[config.mk]
export PLATFORM = asap7
export DESIGN_NAME = div_req_ctrl_flat
export DESIGN_NICKNAME = d
export VERILOG_FILES = /design/src/rtl/div_req_ctrl_pkg.sv /design/src/rtl/div_req_ctrl_if.sv /design/src/rtl/div_req_ctrl_operand_prep.sv /design/src/rtl/div_req_ctrl.sv /design/src/flat_wrapper.sv
export SDC_FILE = /design/constraint.sdc
export NUM_CORES = 1
export LEC_CHECK = 0
export BUFFER_PORTS_ARGS = -buffer_cell BUFx2_ASAP7_75t_R
export CELL_PAD_IN_SITES_DETAIL_PLACEMENT = 0
export CELL_PAD_IN_SITES_GLOBAL_PLACEMENT = 1
export CORE_AREA = 0.8 0.8 19.5 19.7
export CORNER = WC
export DETAILED_ROUTE_END_ITERATION = 10
export DIE_AREA = 0 0 20.3 20.5
export PLACE_DENSITY_LB_ADDON = 0.12
export SLEW_MARGIN = 20
export SYNTH_ARGS = -nofsm -noshare
export SYNTH_HDL_FRONTEND = slang
export SYNTH_HIERARCHICAL = 1
export SYNTH_MINIMUM_KEEP_SIZE = 0
export SYNTH_SLANG_ARGS = --single-unit
[constraint.sdc]
# times in ps, capacitances in fF
create_clock -name clk -period 635 [get_ports clk]
set_input_delay 95.25 -clock clk [delete_from_list [all_inputs] [get_ports clk]]
set_output_delay 95.25 -clock clk [all_outputs]
set_load 1 [all_outputs]
[src/rtl/div_req_ctrl_pkg.sv]
// Shared types and constants for the divide request controller.
package div_pkg;

  localparam int XLEN = 32;
  localparam int OP_W = 2;

  localparam logic [OP_W-1:0] DIV_OP_DIV  = 2'd0;
  localparam logic [OP_W-1:0] DIV_OP_DIVU = 2'd1;
  localparam logic [OP_W-1:0] DIV_OP_REM  = 2'd2;
  localparam logic [OP_W-1:0] DIV_OP_REMU = 2'd3;

  localparam logic [XLEN-1:0] XLEN_ONES = 32'hFFFF_FFFF;
  localparam logic [XLEN-1:0] INT_MIN   = 32'h8000_0000;
  localparam logic [XLEN-1:0] XLEN_ZERO = 32'h0000_0000;
  localparam logic [XLEN-1:0] XLEN_ONE  = 32'h0000_0001;

  typedef enum logic [2:0] {
    ST_IDLE  = 3'd0,
    ST_ISSUE = 3'd1,
    ST_WAIT  = 3'd2,
    ST_DRAIN = 3'd3,
    ST_RESP  = 3'd4
  } div_state_t;

  // Two's-complement negation, wrapping mod 2^XLEN.
  function automatic logic [XLEN-1:0] twos_neg(input logic [XLEN-1:0] v);
    return ~v + XLEN_ONE;
  endfunction

endpackage

[src/rtl/div_req_ctrl_if.sv]
// Request/response and divider handshake bundle for div_req_ctrl.
// master = the controller, slave = execute stage plus divider.
interface div_req_ctrl_if;
  import div_pkg::*;

  logic            req_vld_i;
  logic            req_rdy_o;
  logic [OP_W-1:0] op_i;
  logic [XLEN-1:0] rs1_i;
  logic [XLEN-1:0] rs2_i;
  logic            kill_i;
  logic            rsp_vld_o;
  logic            rsp_rdy_i;
  logic [XLEN-1:0] rsp_data_o;
  logic            div_vld_o;
  logic [XLEN-1:0] div1_o;
  logic [XLEN-1:0] div2_o;
  logic [XLEN-1:0] div_q_i;
  logic [XLEN-1:0] div_r_i;
  logic            div_rdy_i;

  modport master (
    input  req_vld_i, op_i, rs1_i, rs2_i, kill_i, rsp_rdy_i,
    input  div_q_i, div_r_i, div_rdy_i,
    output req_rdy_o, rsp_vld_o, rsp_data_o, div_vld_o, div1_o, div2_o
  );

  modport slave (
    output req_vld_i, op_i, rs1_i, rs2_i, kill_i, rsp_rdy_i,
    output div_q_i, div_r_i, div_rdy_i,
    input  req_rdy_o, rsp_vld_o, rsp_data_o, div_vld_o, div1_o, div2_o
  );

endinterface

[src/rtl/div_req_ctrl_operand_prep.sv]
// Operand preparation: magnitudes, result sign flags and the two cases
// (zero divisor, signed overflow) that are answered without the divider.
module div_operand_prep
  import div_pkg::*;
(
  input  logic [OP_W-1:0] op,
  input  logic [XLEN-1:0] rs1,
  input  logic [XLEN-1:0] rs2,
  output logic [XLEN-1:0] mag1,
  output logic [XLEN-1:0] mag2,
  output logic            neg_q,
  output logic            neg_r,
  output logic            is_rem,
  output logic            special,
  output logic [XLEN-1:0] special_data
);

  logic is_signed_s;

  // Decode the operation into signedness and quotient/remainder selection.
  always_comb begin
    is_signed_s = 1'b0;
    is_rem      = 1'b0;
    case (op)
      DIV_OP_DIV:  begin is_signed_s = 1'b1; is_rem = 1'b0; end
      DIV_OP_DIVU: begin is_signed_s = 1'b0; is_rem = 1'b0; end
      DIV_OP_REM:  begin is_signed_s = 1'b1; is_rem = 1'b1; end
      DIV_OP_REMU: begin is_signed_s = 1'b0; is_rem = 1'b1; end
      default:     begin is_signed_s = 1'b0; is_rem = 1'b0; end
    endcase
  end

  // Magnitudes and sign flags; unsigned ops pass the raw operands through.
  always_comb begin
    neg_q = is_signed_s & (rs1[XLEN-1] ^ rs2[XLEN-1]);
    neg_r = is_signed_s & rs1[XLEN-1];
    if (is_signed_s && rs1[XLEN-1]) mag1 = twos_neg(rs1);
    else                            mag1 = rs1;
    if (is_signed_s && rs2[XLEN-1]) mag2 = twos_neg(rs2);
    else                            mag2 = rs2;
  end

  // Locally resolved cases; the divider must never see a zero divisor.
  always_comb begin
    if (rs2 == XLEN_ZERO) begin
      special = 1'b1;
      if (is_rem) special_data = rs1;
      else        special_data = XLEN_ONES;
    end else if (is_signed_s && (rs1 == INT_MIN) && (rs2 == XLEN_ONES)) begin
      special = 1'b1;
      if (is_rem) special_data = XLEN_ZERO;
      else        special_data = INT_MIN;
    end else begin
      special      = 1'b0;
      special_data = XLEN_ZERO;
    end
  end

endmodule

[src/rtl/div_req_ctrl.sv]
// Requester-side controller for the iterative 32-bit unsigned divider.
// One operation outstanding at a time; signed ops are divided as
// magnitudes and sign-corrected on the way back.
module div_req_ctrl
  import div_pkg::*;
(
  input  logic           clk,
  input  logic           rst_n,
  div_req_ctrl_if.master bus
);

  div_state_t      state_r;
  logic            req_rdy_r;
  logic            rsp_vld_r;
  logic [XLEN-1:0] rsp_data_r;
  logic            div_vld_r;
  logic [XLEN-1:0] div1_r;
  logic [XLEN-1:0] div2_r;
  logic            is_rem_r;
  logic            neg_q_r;
  logic            neg_r_r;

  logic [XLEN-1:0] mag1_s;
  logic [XLEN-1:0] mag2_s;
  logic            neg_q_s;
  logic            neg_r_s;
  logic            is_rem_s;
  logic            special_s;
  logic [XLEN-1:0] special_data_s;
  logic [XLEN-1:0] result_s;

  div_operand_prep u_prep (
    .op           (bus.op_i),
    .rs1          (bus.rs1_i),
    .rs2          (bus.rs2_i),
    .mag1         (mag1_s),
    .mag2         (mag2_s),
    .neg_q        (neg_q_s),
    .neg_r        (neg_r_s),
    .is_rem       (is_rem_s),
    .special      (special_s),
    .special_data (special_data_s)
  );

  // Sign-correct the divider output for the captured operation.
  always_comb begin
    if (is_rem_r) begin
      if (neg_r_r) result_s = twos_neg(bus.div_r_i);
      else         result_s = bus.div_r_i;
    end else begin
      if (neg_q_r) result_s = twos_neg(bus.div_q_i);
      else         result_s = bus.div_q_i;
    end
  end

  // Control FSM; kill takes priority over divider done and response accept.
  always_ff @(posedge clk or negedge rst_n) begin
    if (!rst_n) begin
      state_r    <= ST_IDLE;
      req_rdy_r  <= 1'b1;
      rsp_vld_r  <= 1'b0;
      rsp_data_r <= XLEN_ZERO;
      div_vld_r  <= 1'b0;
      div1_r     <= XLEN_ZERO;
      div2_r     <= XLEN_ZERO;
      is_rem_r   <= 1'b0;
      neg_q_r    <= 1'b0;
      neg_r_r    <= 1'b0;
    end else begin
      case (state_r)
        ST_IDLE: begin
          if (bus.req_vld_i && req_rdy_r && !bus.kill_i) begin
            is_rem_r  <= is_rem_s;
            neg_q_r   <= neg_q_s;
            neg_r_r   <= neg_r_s;
            div1_r    <= mag1_s;
            div2_r    <= mag2_s;
            req_rdy_r <= 1'b0;
            if (special_s) begin
              rsp_data_r <= special_data_s;
              rsp_vld_r  <= 1'b1;
              state_r    <= ST_RESP;
            end else begin
              div_vld_r <= 1'b1;
              state_r   <= ST_ISSUE;
            end
          end
        end
        ST_ISSUE: begin
          // The start pulse goes out even when killed: the divider cannot abort.
          div_vld_r <= 1'b0;
          if (bus.kill_i) state_r <= ST_DRAIN;
          else            state_r <= ST_WAIT;
        end
        ST_WAIT: begin
          if (bus.kill_i) begin
            state_r <= ST_DRAIN;
          end else if (bus.div_rdy_i) begin
            rsp_data_r <= result_s;
            rsp_vld_r  <= 1'b1;
            state_r    <= ST_RESP;
          end
        end
        ST_DRAIN: begin
          if (bus.div_rdy_i) begin
            req_rdy_r <= 1'b1;
            state_r   <= ST_IDLE;
          end
        end
        ST_RESP: begin
          if (bus.kill_i || bus.rsp_rdy_i) begin
            rsp_vld_r <= 1'b0;
            req_rdy_r <= 1'b1;
            state_r   <= ST_IDLE;
          end
        end
        default: begin
          state_r   <= ST_IDLE;
          req_rdy_r <= 1'b1;
          rsp_vld_r <= 1'b0;
          div_vld_r <= 1'b0;
        end
      endcase
    end
  end

  assign bus.req_rdy_o  = req_rdy_r;
  assign bus.rsp_vld_o  = rsp_vld_r;
  assign bus.rsp_data_o = rsp_data_r;
  assign bus.div_vld_o  = div_vld_r;
  assign bus.div1_o     = div1_r;
  assign bus.div2_o     = div2_r;

endmodule

[src/flat_wrapper.sv]
// flat-port wrapper written by rule: the top's interface ports become plain ports
module div_req_ctrl_flat import div_pkg::*;
  (clk, rst_n, bus_req_vld_i, bus_op_i, bus_rs1_i, bus_rs2_i, bus_kill_i, bus_rsp_rdy_i, bus_div_q_i, bus_div_r_i, bus_div_rdy_i, bus_req_rdy_o, bus_rsp_vld_o, bus_rsp_data_o, bus_div_vld_o, bus_div1_o, bus_div2_o);
  div_req_ctrl_if bus_i ();
  input  logic clk;
  input  logic rst_n;
  input wire logic [$bits(bus_i.req_vld_i)-1:0] bus_req_vld_i;
  input wire logic [$bits(bus_i.op_i)-1:0] bus_op_i;
  input wire logic [$bits(bus_i.rs1_i)-1:0] bus_rs1_i;
  input wire logic [$bits(bus_i.rs2_i)-1:0] bus_rs2_i;
  input wire logic [$bits(bus_i.kill_i)-1:0] bus_kill_i;
  input wire logic [$bits(bus_i.rsp_rdy_i)-1:0] bus_rsp_rdy_i;
  input wire logic [$bits(bus_i.div_q_i)-1:0] bus_div_q_i;
  input wire logic [$bits(bus_i.div_r_i)-1:0] bus_div_r_i;
  input wire logic [$bits(bus_i.div_rdy_i)-1:0] bus_div_rdy_i;
  output wire logic [$bits(bus_i.req_rdy_o)-1:0] bus_req_rdy_o;
  output wire logic [$bits(bus_i.rsp_vld_o)-1:0] bus_rsp_vld_o;
  output wire logic [$bits(bus_i.rsp_data_o)-1:0] bus_rsp_data_o;
  output wire logic [$bits(bus_i.div_vld_o)-1:0] bus_div_vld_o;
  output wire logic [$bits(bus_i.div1_o)-1:0] bus_div1_o;
  output wire logic [$bits(bus_i.div2_o)-1:0] bus_div2_o;
  assign bus_i.req_vld_i = bus_req_vld_i;
  assign bus_i.op_i = bus_op_i;
  assign bus_i.rs1_i = bus_rs1_i;
  assign bus_i.rs2_i = bus_rs2_i;
  assign bus_i.kill_i = bus_kill_i;
  assign bus_i.rsp_rdy_i = bus_rsp_rdy_i;
  assign bus_i.div_q_i = bus_div_q_i;
  assign bus_i.div_r_i = bus_div_r_i;
  assign bus_i.div_rdy_i = bus_div_rdy_i;
  assign bus_req_rdy_o = bus_i.req_rdy_o;
  assign bus_rsp_vld_o = bus_i.rsp_vld_o;
  assign bus_rsp_data_o = bus_i.rsp_data_o;
  assign bus_div_vld_o = bus_i.div_vld_o;
  assign bus_div1_o = bus_i.div1_o;
  assign bus_div2_o = bus_i.div2_o;
  div_req_ctrl u_core (.clk(clk), .rst_n(rst_n), .bus(bus_i));
endmodule
==> results by group, run 1 <==
Timing
  – Setup repair after global routing missed its margin: false
  – Count of endpoints failing setup in the final report: 0
  – Worst rel slew slack: 34.7%
  – Transition time at the pin with the least slew margin: 209 ps
  – Share of the clock period used by the worst path: 83.0%
  – Shortest period the worst path allows: 527 ps
  – Slew Viols, Final: 0
  – Highest clock rate: 1.90 GHz
  – Count of final hold-check violations: 0
  – Worst setup skew after layout: 7.04 ps
  – Accumulated negative setup slack: 0 ps

Worst setup path
  – Critical path capture point type: flip-flop
  – Top Family by Delay on Critical Path: simple AND/OR/NAND/NOR gates
  – Worst Setup SP: bus_rs2_i[30]
  – Worst reg2reg endpoint: u_core/bus.rsp_data_o[14]
  – Worst setup path category: in -> reg
  – Required time of the critical path: 706 ps
  – Critical path peak fanout: 20
  – Crit path largest cell delay: 61 ps
  – Worst EP arrival: 598 ps
  – Setup slack of the most critical reg-to-reg path: 112 ps
  – Ordered list of cells on the worst path: BUFx2 -> AND4x1 -> AND5x1 -> AND4x1 -> AND4x1 -> OR2x2 -> OA21x2 -> AO21x1 -> BUFx6f -> OA21x2 -> AO21x1 -> OA21x2
  – Slowest CP cell: AND5x1_ASAP7_75t_R
  – Crit path buf inv count: 2
  – FF-to-FF path depth: 6
  – Start of the worst register-to-register path: u_core/state_r[2]
  – Type of origin of the critical path: primary input

Route
  – Topmost layer with routed signal wires: M5
  – Number of violations reported at the end of detailed-routing iteration 0: 237
  – Total DRC errors in the routed layout: 0
  – Vias: 11400
  – Number of search-and-repair iterations in the first detailed-routing pass: 4
  – Routed M2 length: 1530 µm
  – DR WL M4: 292 µm
  – Residual antenna-violating net count after detailed routing: 0
  – Via count normalized by instance count: 7.23
  – Post-detailed-routing wire length: 3710 µm
  – Wire length per cell: 2.35 µm
  – Detailed-routed wire length on M3: 1760 µm

Floorplanning
  – Number of placed I/O pins: 235
  – Row count: 69
  – Area of the core: 348 µm²
  – Overall die height: 20.5 µm
  – Starting density of the core: 38.8%
  – Floorplan die area: 416 µm²
  – Die width: 20.3 µm

Global routing
  – Wire length of the first global-routing pass: 5590 µm
  – GRT Resource Usage Total: 10.7%
  – Vias in the first global route: 10400
  – Maximum number of pins on one net before global-route repair: 70
  – Remaining global-route overflow: 0

Hold path
  – Hold path start: bus_op_i[1]
  – Path category of the worst min-delay check: in -> reg
  – Worst Hold Endpoint: u_core/is_rem_r
  – Depth of the worst hold-timing path: 2

Synth
  – Top post-synthesis cells by area: DFFASRHQNx1_ASAP7_75t_R 30%, AO21x1_ASAP7_75t_R 8.2%, OA21x2_ASAP7_75t_R 7.6%
  – Area share of the leading cell type in the synthesized netlist: 29.5%
  – Seq/Total Area, Yosys: 29.5%
  – Unique cell type count in the Yosys netlist: 37
  – Most numerous cell types in the synthesized netlist: 126 x AO21x1_ASAP7_75t_R, 123 x INVx1_ASAP7_75t_R, 105 x DFFASRHQNx1_ASAP7_75t_R, 100 x OA21x2_ASAP7_75t_R, 86 x NOR2x1_ASAP7_75t_R
  – Average size of a mapped cell: 0.124 µm²
  – Yosys warning count: 34
  – Fraction of synthesis flops using an asynchronous set or reset pin: 100%
  – Flip-flop cell with the highest count after synthesis: DFFASRHQNx1_ASAP7_75t_R
  – Most instantiated library cell after synthesis: AO21x1_ASAP7_75t_R
  – Cell count after synthesis: 1091
  – Cell accounting for the most synthesized area: DFFASRHQNx1_ASAP7_75t_R
  – Summed instance area of the synthesized netlist: 135 µm²
  – Number of storage elements in the synthesis netlist: 105

Finish
  – Fraction of layout instances using a drive strength above 1: 41.8%
  – Final #Nets: 1570
  – Antenna fix cells: 0
  – P&R area growth vs syn: 20.6%
  – Filler cells: 2046
  – Final standard cell count with taps included and fillers excluded: 1577

Power and ir drop
  – Switching Share: 38.2%
  – Total Power Consumption: 0.000979 W
  – Combinational Power Share: 59.9%
  – Static Leakage: 1610 nW
  – Internal power consumption: 0.000604 W
  – Total net switching power: 0.000374 W
  – Part of the power in the clock network: 8.9%
  – Pwr/cell area: 6020 nW/µm²
  – Sequential fraction of design power: 31.2%
  – Worst voltage drop across the vdd grid: 1.29 mV

Place
  – Number of port buffers: 234
  – Last weighted congestion value of the routability-driven placer: 0.574
  – Placed Instances: 1557
  – Detailed placement HPWL: 2940 µm

Clocking
  – Clock root buffer: BUFx4_ASAP7_75t_R
  – Quantity of hold-fixing buffers added after cts: 0
  – Post CTS Setup Buffer Count: 0
  – Longest Clk Path Bufs: 2
  – H-Tree Level Count: 3
  – Clock-pin slew on the worst setup and hold paths: 48 ps
  – Latest clock arrival within the worst-skew pair: 100 ps
  – Number of cells upsized or downsized after cts: 0
  – Clock tree from TritonCTS: built
  – TritonCTS Sinks: 105
  – CTS buffer count: 9

Status
  – Run status: completed

Flow run
  – Number of max-cap violations: 0
## flip-flops by register name (all words and copies together), names as in the netlist
register	flops
u_core/bus.div_vld_o	1
u_core/bus.div1_o	32
u_core/is_rem_r	1
u_core/neg_r_r	1
u_core/bus.req_rdy_o	1
u_core/neg_q_r	1
u_core/state_r	3
u_core/bus.rsp_data_o	32
u_core/bus.rsp_vld_o	1
u_core/bus.div2_o	32
## routing by layer
metal / track usage (%) / vias up
M7: 0 / -
M6: 0 / 0
M5: 2.48 / 0
M4: 2.45 / 135
M3: 21.0 / 651
M2: 26.0 / 6252
M1: - / 4359
## cell families (layout without fill, tap and decap cells)
logic type	after synthesis	after routing	share of synthesized area [%]
buffers and inverters	192	436	7.88
AND/OR/NAND/NOR	382	382	26.3
XOR/XNOR	104	104	12.4
AO/OA/AOI/OAI	307	307	23.9
flip-flops	105	105	29.5
other	1	105	0.0324
## stage by stage
stage | area (µm²) | setup WS, ps | util, % | hold WS [ps]
detailed placement | 160 | 4.37 | 46.0 | 84.8
CTS | 162 | 111 | 46.5 | 18.5
floorplan | 139 | 6.70 | - | 52.4
global placement | 160 | 13.4 | 46.0 | 84.0
global route | 163 | 88.9 | 46.7 | 15.5
finish | 163 | 108 | 46.7 | 21.7
## layout make-up
class,instances,area (µm²),share of cell area [%]
repair buffers,297,22.5,13.8
flip-flops and latches,105,39.8,24.5
multi-input cells,793,84.4,51.9
tie cells,105,4.59,2.82
inverters,123,5.42,3.33
well taps,138,4.02,2.47
clock buffers,11,1.27,0.780
clock inverters,5,0.656,0.403
## how the worst max path moves through the flow
| stage | slack [ps] | endpoint | cells after the start |
|---|---|---|---|
| 5_1_grt | 89 | u_core/bus.rsp_data_o[14] | 6 |
| 4_1_cts | 111 | u_core/bus.rsp_data_o[14] | 6 |
| 6_report | 108 | u_core/bus.rsp_data_o[23] | 12 |
| 3_5_place_dp | 4 | u_core/bus.rsp_data_o[23] | 12 |
| 3_3_place_gp | 13 | u_core/bus.rsp_data_o[23] | 12 |
| 2_1_floorplan | 7 | u_core/bus.rsp_data_o[10] | 13 |
## power groups by stage
stage                     Clock [W]  Sequential (W)  Combinational (W)
after floorplan                   0        0.000301           0.000442
after global placement            0        0.000311           0.000586
after detailed placement          0        0.000311           0.000587
after CTS                 0.0000877        0.000307           0.000588
after global routing      0.0000924        0.000312           0.000618
final                     0.0000868        0.000306           0.000586
## worst register-to-register path, delay by kind of cell (launching register included)
family                 cells  stage delay [ps]
AND/OR/NAND/NOR            2              152
flip-flops                 1              131
buffers and inverters      1               71
AO/OA/AOI/OAI              3              144
## cell usage in the layout, fill, tap and decap left out, types with 9 or more instances in the layout
master / count
INVx1_ASAP7_75t_R: 120
NOR2x1_ASAP7_75t_R: 86
OR3x1_ASAP7_75t_R: 54
AO21x1_ASAP7_75t_R: 126
OA211x2_ASAP7_75t_R: 17
AND2x2_ASAP7_75t_R: 23
XNOR2x2_ASAP7_75t_R: 48
OAI21x1_ASAP7_75t_R: 22
OA21x2_ASAP7_75t_R: 100
BUFx4_ASAP7_75t_R: 9
OR4x1_ASAP7_75t_R: 76
OR2x2_ASAP7_75t_R: 27
OA31x2_ASAP7_75t_R: 9
AND4x1_ASAP7_75t_R: 11
XOR2x2_ASAP7_75t_R: 54
DFFASRHQNx1_ASAP7_75t_R: 105
AND3x1_ASAP7_75t_R: 39
NAND2x1_ASAP7_75t_R: 43
OR5x1_ASAP7_75t_R: 14
AOI21x1_ASAP7_75t_R: 12
TIEHIx1_ASAP7_75t_R: 105
BUFx2_ASAP7_75t_R: 286
Power figures use the tool's default switching activity.
==> run 2, diff against run 1 <==
==> constraint.sdc (replaced) <==
# times in ps, capacitances in fF
create_clock -name clk -period 435 [get_ports clk]
set_input_delay 65.25 -clock clk [delete_from_list [all_inputs] [get_ports clk]]
set_output_delay 65.25 -clock clk [all_outputs]
set_load 1 [all_outputs]
==> run 2 against run 1 <==
- the run now ends with negative setup slack unresolved
- first-iteration DRC count is 0.42% lower
- combinational power rose by 56%
- final area grew 10%
- largest cell class unchanged
- critical path type unchanged
- core utilization grew 4.7 points
==> results by group, run 2 (synthesized netlist as in run 1, its figures left out) <==
Status
  – Run status: finished, violations left
  – Violations in the final reports: negative setup slack

Place
  – Last weighted congestion value of the routability-driven placer: 0.579 (+0.91%)
  – Post-Place Worst Slack: -172 ps (-176 ps)
  – Number of port buffers: 234 (unchanged)
  – Detailed placement HPWL: 3160 µm (+7.6%)

Global routing
  – Wire length of the first global-routing pass: 5820 µm (+4.0%)
  – Maximum number of pins on one net before global-route repair: 51 (-27%)
  – Vias in the first global route: 11200 (+7.3%)
  – Remaining global-route overflow: 0 (unchanged)
  – GRT Resource Usage Total: 11.0% (+0.38 points)

Clocking
  – Clock root buffer: BUFx4_ASAP7_75t_R
  – Clock-pin slew on the worst setup and hold paths: 50 ps (+2 ps)
  – TritonCTS Sinks: 105 (unchanged)
  – CTS buffer count: 9 (unchanged)
  – Longest Clk Path Bufs: 2 (unchanged)
  – H-Tree Level Count: 3 (unchanged)
  – Clock tree from TritonCTS: built
  – Latest clock arrival within the worst-skew pair: 101 ps (+2 ps)

Finish
  – Antenna fix cells: 0 (unchanged)
  – Commonest non-fill, non-tap cell in the layout: BUFx2_ASAP7_75t_R
  – Fraction of layout instances using a drive strength above 1: 48.7% (+7.0 points)
  – Final #Nets: 1762 (+12%)
  – Leading cell types in the layout, fill and taps excluded: 433 x BUFx2_ASAP7_75t_R, 125 x AO21x1_ASAP7_75t_R, 120 x INVx1_ASAP7_75t_R
  – Post-layout utilization of the core: 51.4% (+4.7 points)
  – P&R area growth vs syn: 32.7%

Floorplanning
  – Die width: 20.3 µm (unchanged)
  – Floorplan die area: 416 µm² (unchanged)
  – Number of placed I/O pins: 235 (unchanged)
  – Overall die height: 20.5 µm (unchanged)
  – Area of the core: 348 µm² (unchanged)
  – Row count: 69 (unchanged)
  – Starting density of the core: 38.8% (unchanged)

Route
  – Total DRC errors in the routed layout: 0 (unchanged)
  – Wire length per cell: 2.17 µm (-7.6%)
  – Residual antenna-violating net count after detailed routing: 0 (unchanged)
  – Via count normalized by instance count: 6.89 (-4.7%)
  – Number of search-and-repair iterations in the first detailed-routing pass: 4 (unchanged)
  – Number of violations reported at the end of detailed-routing iteration 0: 236 (-0.42%)
  – Vias: 12200 (+6.9%)
  – Post-detailed-routing wire length: 3840 µm (+3.6%)

Timing
  – Count of endpoints failing setup in the final report: 32 (+32)
  – Setup repair after global routing missed its margin: true
  – Transition time at the pin with the least slew margin: 178 ps (-31.1 ps)
  – Slew Viols, Final: 0 (unchanged)
  – Worst setup skew after layout: 8.51 ps (+1.47 ps)
  – Share of the clock period used by the worst path: 111%
  – Highest clock rate: 2.07 GHz
  – Post-layout worst setup margin: -48.9 ps (-157 ps)
  – Shortest period the worst path allows: 484 ps
  – Worst rel slew slack: 44.4% (+9.7 points)
  – Count of final hold-check violations: 0 (unchanged)

Power and ir drop
  – Total Power Consumption: 0.00150 W (+53%)
  – Worst voltage drop across the vdd grid: 2.19 mV (+70%)
  – Static Leakage: 1920 nW (+19%)
  – Pwr/cell area: 8350 nW/µm² (+39%)

Worst setup path
  – Required time of the critical path: 508 ps (-198 ps)
  – Critical path peak fanout: 8 (-60%)
  – Worst setup path category: in -> reg
  – Worst EP arrival: 557 ps (-41 ps)
  – Type of origin of the critical path: primary input
  – Critical path capture point type: flip-flop
  – Setup slack of the most critical reg-to-reg path: -13 ps (-125 ps)

Hold path
  – Path category of the worst min-delay check: in -> reg

Flow run
  – Number of max-cap violations: 0 (unchanged)
-- run 2: changes by cell type in the layout (fill, tap and decap cells not counted), sizes merged --
| cell | before | now |
|---|---|---|
| AOI21 | 12 | 13 |
| CKINVDC | 1 | 2 |
| INV | 127 | 126 |
| BUF | 308 | 499 |
-- run 2: per-layer routing --
layer	track usage [%]	wire [µm]	vias up
M1	-	-	4745
M2	26.3	1570	6638
M3	22.9	1870	656
M4	1.84	269	143
M5	2.41	131	0
M6	0	0	0
M7	0	0	-
-- run 2: layout make-up --
cell class                      count  area, µm²
Fill cell                        2081        169
Multi-Input combinational cell    794       84.6
Sequential cell                   105       39.8
Timing Repair Buffer              488       38.2
Inverter                          123       5.42
Tie cell                          105       4.59
Tap cell                          138       4.02
Clock buffer                       11       1.33
Clock inverter                      5      0.962
-- run 2: power breakdown --
group          internal [W]  switching (W)
logic              0.000505       0.000410
clock network     0.0000512      0.0000822
registers          0.000375      0.0000695
-- run 2: timing repair --
action                                 4_1_cts  5_1_grt
gates cloned                                 2        0
hold buffers                                 4        0
gates resized for setup                     21        6
setup endpoints to repair                   46       91
setup buffers                                6        2
pin swaps                                   11        8
endpoints found under the hold margin       51        0
-- run 2: metrics by stage --
step / std cells / TNS, ps / instance area [µm²] / hold WS (ps)
floorplan: 1195 / -3769 / 140 / 22.4
global placement: 1739 / -6962 / 175 / 86.1
detailed placement: 1739 / -7325 / 175 / 87.1
CTS: 1767 / -1375 / 179 / 10.3
global route: 1769 / -1269 / 179 / 11.3
finish: 1769 / -1114 / 179 / 17.1
-- run 2: worst paths after layout --
kind                                           from                        end  depth (start not counted)
setup / recovery                       bus_rs1_i[0]  u_core/bus.rsp_data_o[18]                         12
hold reg to reg            u_core/bus.rsp_data_o[2]   u_core/bus.rsp_data_o[2]                          1
min in group asynchronous                     rst_n          u_core/state_r[0]                          3
hold / removal                        bus_div_rdy_i          u_core/state_r[1]                          3
setup reg to reg                  u_core/state_r[1]  u_core/bus.rsp_data_o[10]                          7
max in group asynchronous                     rst_n  u_core/bus.rsp_data_o[24]                          4
-- run 2: worst max-delay path, stage by stage --
cell and delay, ps:
BUFx12f_ASAP7_75t_R 19, OR4x1_ASAP7_75t_R 64, OR4x1_ASAP7_75t_R 78, NOR3x1_ASAP7_75t_R 29, AND4x1_ASAP7_75t_R 55, OR2x2_ASAP7_75t_R 37, OA21x2_ASAP7_75t_R 36, AO21x2_ASAP7_75t_R 43
BUFx6f_ASAP7_75t_R 35, AND3x1_ASAP7_75t_R 39, AO21x1_ASAP7_75t_R 26, AO21x1_ASAP7_75t_R 24
==> run 3, diff against run 2 <==
--- a/config.mk
+++ b/config.mk
@@ -5,13 +5,14 @@
 export SDC_FILE = /design/constraint.sdc
 export NUM_CORES = 1
 export LEC_CHECK = 0
-export BUFFER_PORTS_ARGS = -buffer_cell BUFx2_ASAP7_75t_R
+export BUFFER_PORTS_ARGS = -buffer_cell BUFx4_ASAP7_75t_R
 export CELL_PAD_IN_SITES_DETAIL_PLACEMENT = 0
 export CELL_PAD_IN_SITES_GLOBAL_PLACEMENT = 1
 export CORE_AREA = 0.8 0.8 19.5 19.7
 export CORNER = WC
 export DETAILED_ROUTE_END_ITERATION = 10
 export DIE_AREA = 0 0 20.3 20.5
+export GPL_ROUTABILITY_DRIVEN = 0
 export PLACE_DENSITY_LB_ADDON = 0.12
 export SLEW_MARGIN = 20
 export SYNTH_ARGS = -nofsm -noshare
==> constraint.sdc (replaced) <==
# times in ps, capacitances in fF
create_clock -name clk -period 435 [get_ports clk]
set_input_delay 21.75 -clock clk [delete_from_list [all_inputs] [get_ports clk]]
set_output_delay 21.75 -clock clk [all_outputs]
set_load 1 [all_outputs]
==> run 3 against run 2 <==
- the flow still finishes with violations (negative setup slack)
- clock skew is 0.44 ps higher
- first-iteration DRC count stayed put
- combinational power is 7.6% higher
- largest cell class unchanged
==> results by group, run 3 (synthesized netlist as in run 1, its figures left out) <==
Route
  – Total DRC errors in the routed layout: 0 (unchanged)
  – Number of violations reported at the end of detailed-routing iteration 0: 236 (unchanged)
  – Post-detailed-routing wire length: 3860 µm (+0.34%)
  – Number of search-and-repair iterations in the first detailed-routing pass: 4 (unchanged)
  – Via count normalized by instance count: 7.01 (+1.7%)
  – Residual antenna-violating net count after detailed routing: 0 (unchanged)
  – Wire length per cell: 2.22 µm (+2.4%)
  – Detailed-routed wire length on M3: 1870 µm (unchanged)
  – Vias: 12100 (-0.28%)
  – DR WL M4: 311 µm (+16%)
  – Routed M2 length: 1550 µm (-1.5%)

Finish
  – Antenna fix cells: 0 (unchanged)
  – Leading cell types in the layout, fill and taps excluded: 237 x BUFx4_ASAP7_75t_R, 169 x BUFx2_ASAP7_75t_R, 125 x AO21x1_ASAP7_75t_R
  – P&R area growth vs syn: 35.4%
  – Post-layout utilization of the core: 52.5% (+1.1 points)
  – Commonest non-fill, non-tap cell in the layout: BUFx4_ASAP7_75t_R
  – Fraction of layout instances using a drive strength above 1: 47.7% (-1.0 points)
  – Final #Nets: 1727 (-2.0%)
  – Final standard cell area without fillers: 183 µm² (+2.1%)

Worst setup path
  – Setup slack of the most critical reg-to-reg path: 2 ps (+15 ps)
  – Worst Setup SP: bus_rs1_i[1]
  – Worst setup path category: in -> reg
  – Required time of the critical path: 509 ps (about the same)
  – Critical path capture point type: flip-flop
  – FF-to-FF path depth: 8 (+1)
  – Worst EP arrival: 524 ps (-33 ps)
  – Start of the worst register-to-register path: u_core/state_r[0]
  – Critical path peak fanout: 5 (-3)
  – Critical path destination: u_core/bus.rsp_data_o[8]
  – Type of origin of the critical path: primary input
  – Worst reg2reg endpoint: u_core/bus.rsp_data_o[18]

Place
  – Post-Place Worst Slack: -136 ps (+35.3 ps)
  – Number of port buffers: 234 (unchanged)
  – Post-place instance area: 178 µm² (+1.7%)
  – Detailed placement HPWL: 3120 µm (-1.5%)

Hold path
  – Hold path start: bus_div_r_i[31]
  – Path category of the worst min-delay check: in -> reg

Timing
  – Setup repair after global routing missed its margin: true
  – Count of endpoints failing setup in the final report: 21 (-34%)
  – Count of final hold-check violations: 0 (unchanged)
  – Worst rel slew slack: 57.9% (+13 points)
  – Transition time at the pin with the least slew margin: 135 ps (-43.1 ps)
  – Slew Viols, Final: 0 (unchanged)
  – Worst setup skew after layout: 8.95 ps (+0.436 ps)
  – Share of the clock period used by the worst path: 103% (-7.7 points)
  – Shortest period the worst path allows: 450 ps (-33.7 ps)
  – Highest clock rate: 2.22 GHz (+7.5%)
  – Post-layout worst setup margin: -15.2 ps (+33.7 ps)

Power and ir drop
  – Switching Share: 35.7% (-1.9 points)
  – Static Leakage: 2060 nW (+7.4%)
  – Sequential fraction of design power: 28.4% (-1.4 points)
  – Part of the power in the clock network: 8.7% (-0.2 points)
  – Internal power consumption: 0.00101 W (+8.1%)
  – Total net switching power: 0.000560 W (-0.42%)
  – Pwr/cell area: 8580 nW/µm² (+2.7%)
  – Worst voltage drop across the vdd grid: 2.44 mV (+12%)
  – Combinational Power Share: 63.0% (+1.7 points)

Floorplanning
  – Overall die height: 20.5 µm (unchanged)
  – Die width: 20.3 µm (unchanged)
  – Number of placed I/O pins: 235 (unchanged)
  – Starting density of the core: 38.8% (unchanged)
  – Area of the core: 348 µm² (unchanged)
  – Floorplan die area: 416 µm² (unchanged)
  – Row count: 69 (unchanged)

Global routing
  – Remaining global-route overflow: 0 (unchanged)
  – GRT Resource Usage Total: 11.1% (+0.070 points)
  – Wire length of the first global-routing pass: 5840 µm (+0.38%)
  – Vias in the first global route: 11100 (-0.50%)
  – Maximum number of pins on one net before global-route repair: 57 (+12%)

Flow run
  – Number of max-cap violations: 0 (unchanged)

Clocking
  – Clock-pin slew on the worst setup and hold paths: 49 ps (about the same)
  – Latest clock arrival within the worst-skew pair: 101 ps (about the same)
  – Clock root buffer: BUFx4_ASAP7_75t_R
  – Longest Clk Path Bufs: 2 (unchanged)
  – Clock tree from TritonCTS: built
  – CTS buffer count: 9 (unchanged)
  – H-Tree Level Count: 3 (unchanged)
  – TritonCTS Sinks: 105 (unchanged)

Status
  – Violations in the final reports: negative setup slack
  – Run status: finished, violations left
run 3: cell count changes in the layout (fill, tap and decap cells not counted), moves of 2 or more:
cell | before | now
BUFx3_ASAP7_75t_R | 27 | 25
BUFx2_ASAP7_75t_R | 433 | 169
BUFx5_ASAP7_75t_R | 2 | 5
BUFx4f_ASAP7_75t_R | 2 | 5
CKINVDCx6p67_ASAP7_75t_R | 2 | 0
BUFx4_ASAP7_75t_R | 9 | 237
run 3: worst min path at each step:
| stage | endpoint | cells past startpoint |
|---|---|---|
| after floorplan | u_core/bus.req_rdy_o | 0 |
| final | u_core/bus.rsp_data_o[31] | 4 |
| after global placement | u_core/bus.div_vld_o | 1 |
| after detailed placement | u_core/bus.div_vld_o | 1 |
| after CTS | u_core/bus.div_vld_o | 3 |
| after global routing | u_core/bus.div1_o[2] | 4 |
run 3: metal layers:
metal | vias to the layer above | share of wire [%] | track usage [%]
M4 | 134 | 8.1 | 2.17
M6 | 0 | 0 | 0
M5 | 0 | 3.2 | 2.45
M2 | 6611 | 40 | 26.9
M7 | - | 0 | 0
M1 | 4673 | - | -
M3 | 730 | 49 | 22.4
run 3: layout make-up:
class	instances	area, µm²
Inverter	123	5.42
Multi-Input combinational cell	793	84.5
Clock buffer	12	1.53
Tie cell	105	4.59
Sequential cell	105	39.8
Clock inverter	4	0.379
Timing Repair Buffer	454	42.4
Tap cell	138	4.02
Fill cell	2023	165
run 3: critical path, cell delays in order:
cell,delay [ps]
BUFx12f_ASAP7_75t_R,19
OR4x1_ASAP7_75t_R,64
OR4x1_ASAP7_75t_R,81
NOR3x1_ASAP7_75t_R,31
AND4x1_ASAP7_75t_R,59
OR2x2_ASAP7_75t_R,38
OA21x2_ASAP7_75t_R,36
AO21x2_ASAP7_75t_R,46
BUFx6f_ASAP7_75t_R,35
AND3x1_ASAP7_75t_R,38
AO21x1_ASAP7_75t_R,25
OR2x2_ASAP7_75t_R,26
run 3: power groups by stage:
stage          Clock (W)  Sequential (W)  Combinational, W
5_1_grt         0.000145        0.000452           0.00104
2_1_floorplan          0        0.000439          0.000647
3_3_place_gp           0        0.000452          0.000972
6_report        0.000136        0.000445          0.000987
4_1_cts         0.000137        0.000445          0.000987
3_5_place_dp           0        0.000452          0.000975
run 3: what timing repair did:
item,in CTS,in global routing
endpoints found under the setup margin,34,67
gates cloned,2,0
hold buffers,19,1
setup buffers,5,2
pin swaps,12,8
hold endpoints to repair,70,1
run 3: stage by stage:
stage                     instances  hold slack, ps  TNS (ps)  power, W
after floorplan                1195           -21.1     -2309   0.00109
final                          1734            5.66      -177   0.00157
after global routing           1734          0.0818      -190   0.00163
after CTS                      1731           0.669     -93.4   0.00157
after global placement         1689            61.9     -4156   0.00142
after detailed placement       1689            61.9     -4393   0.00143
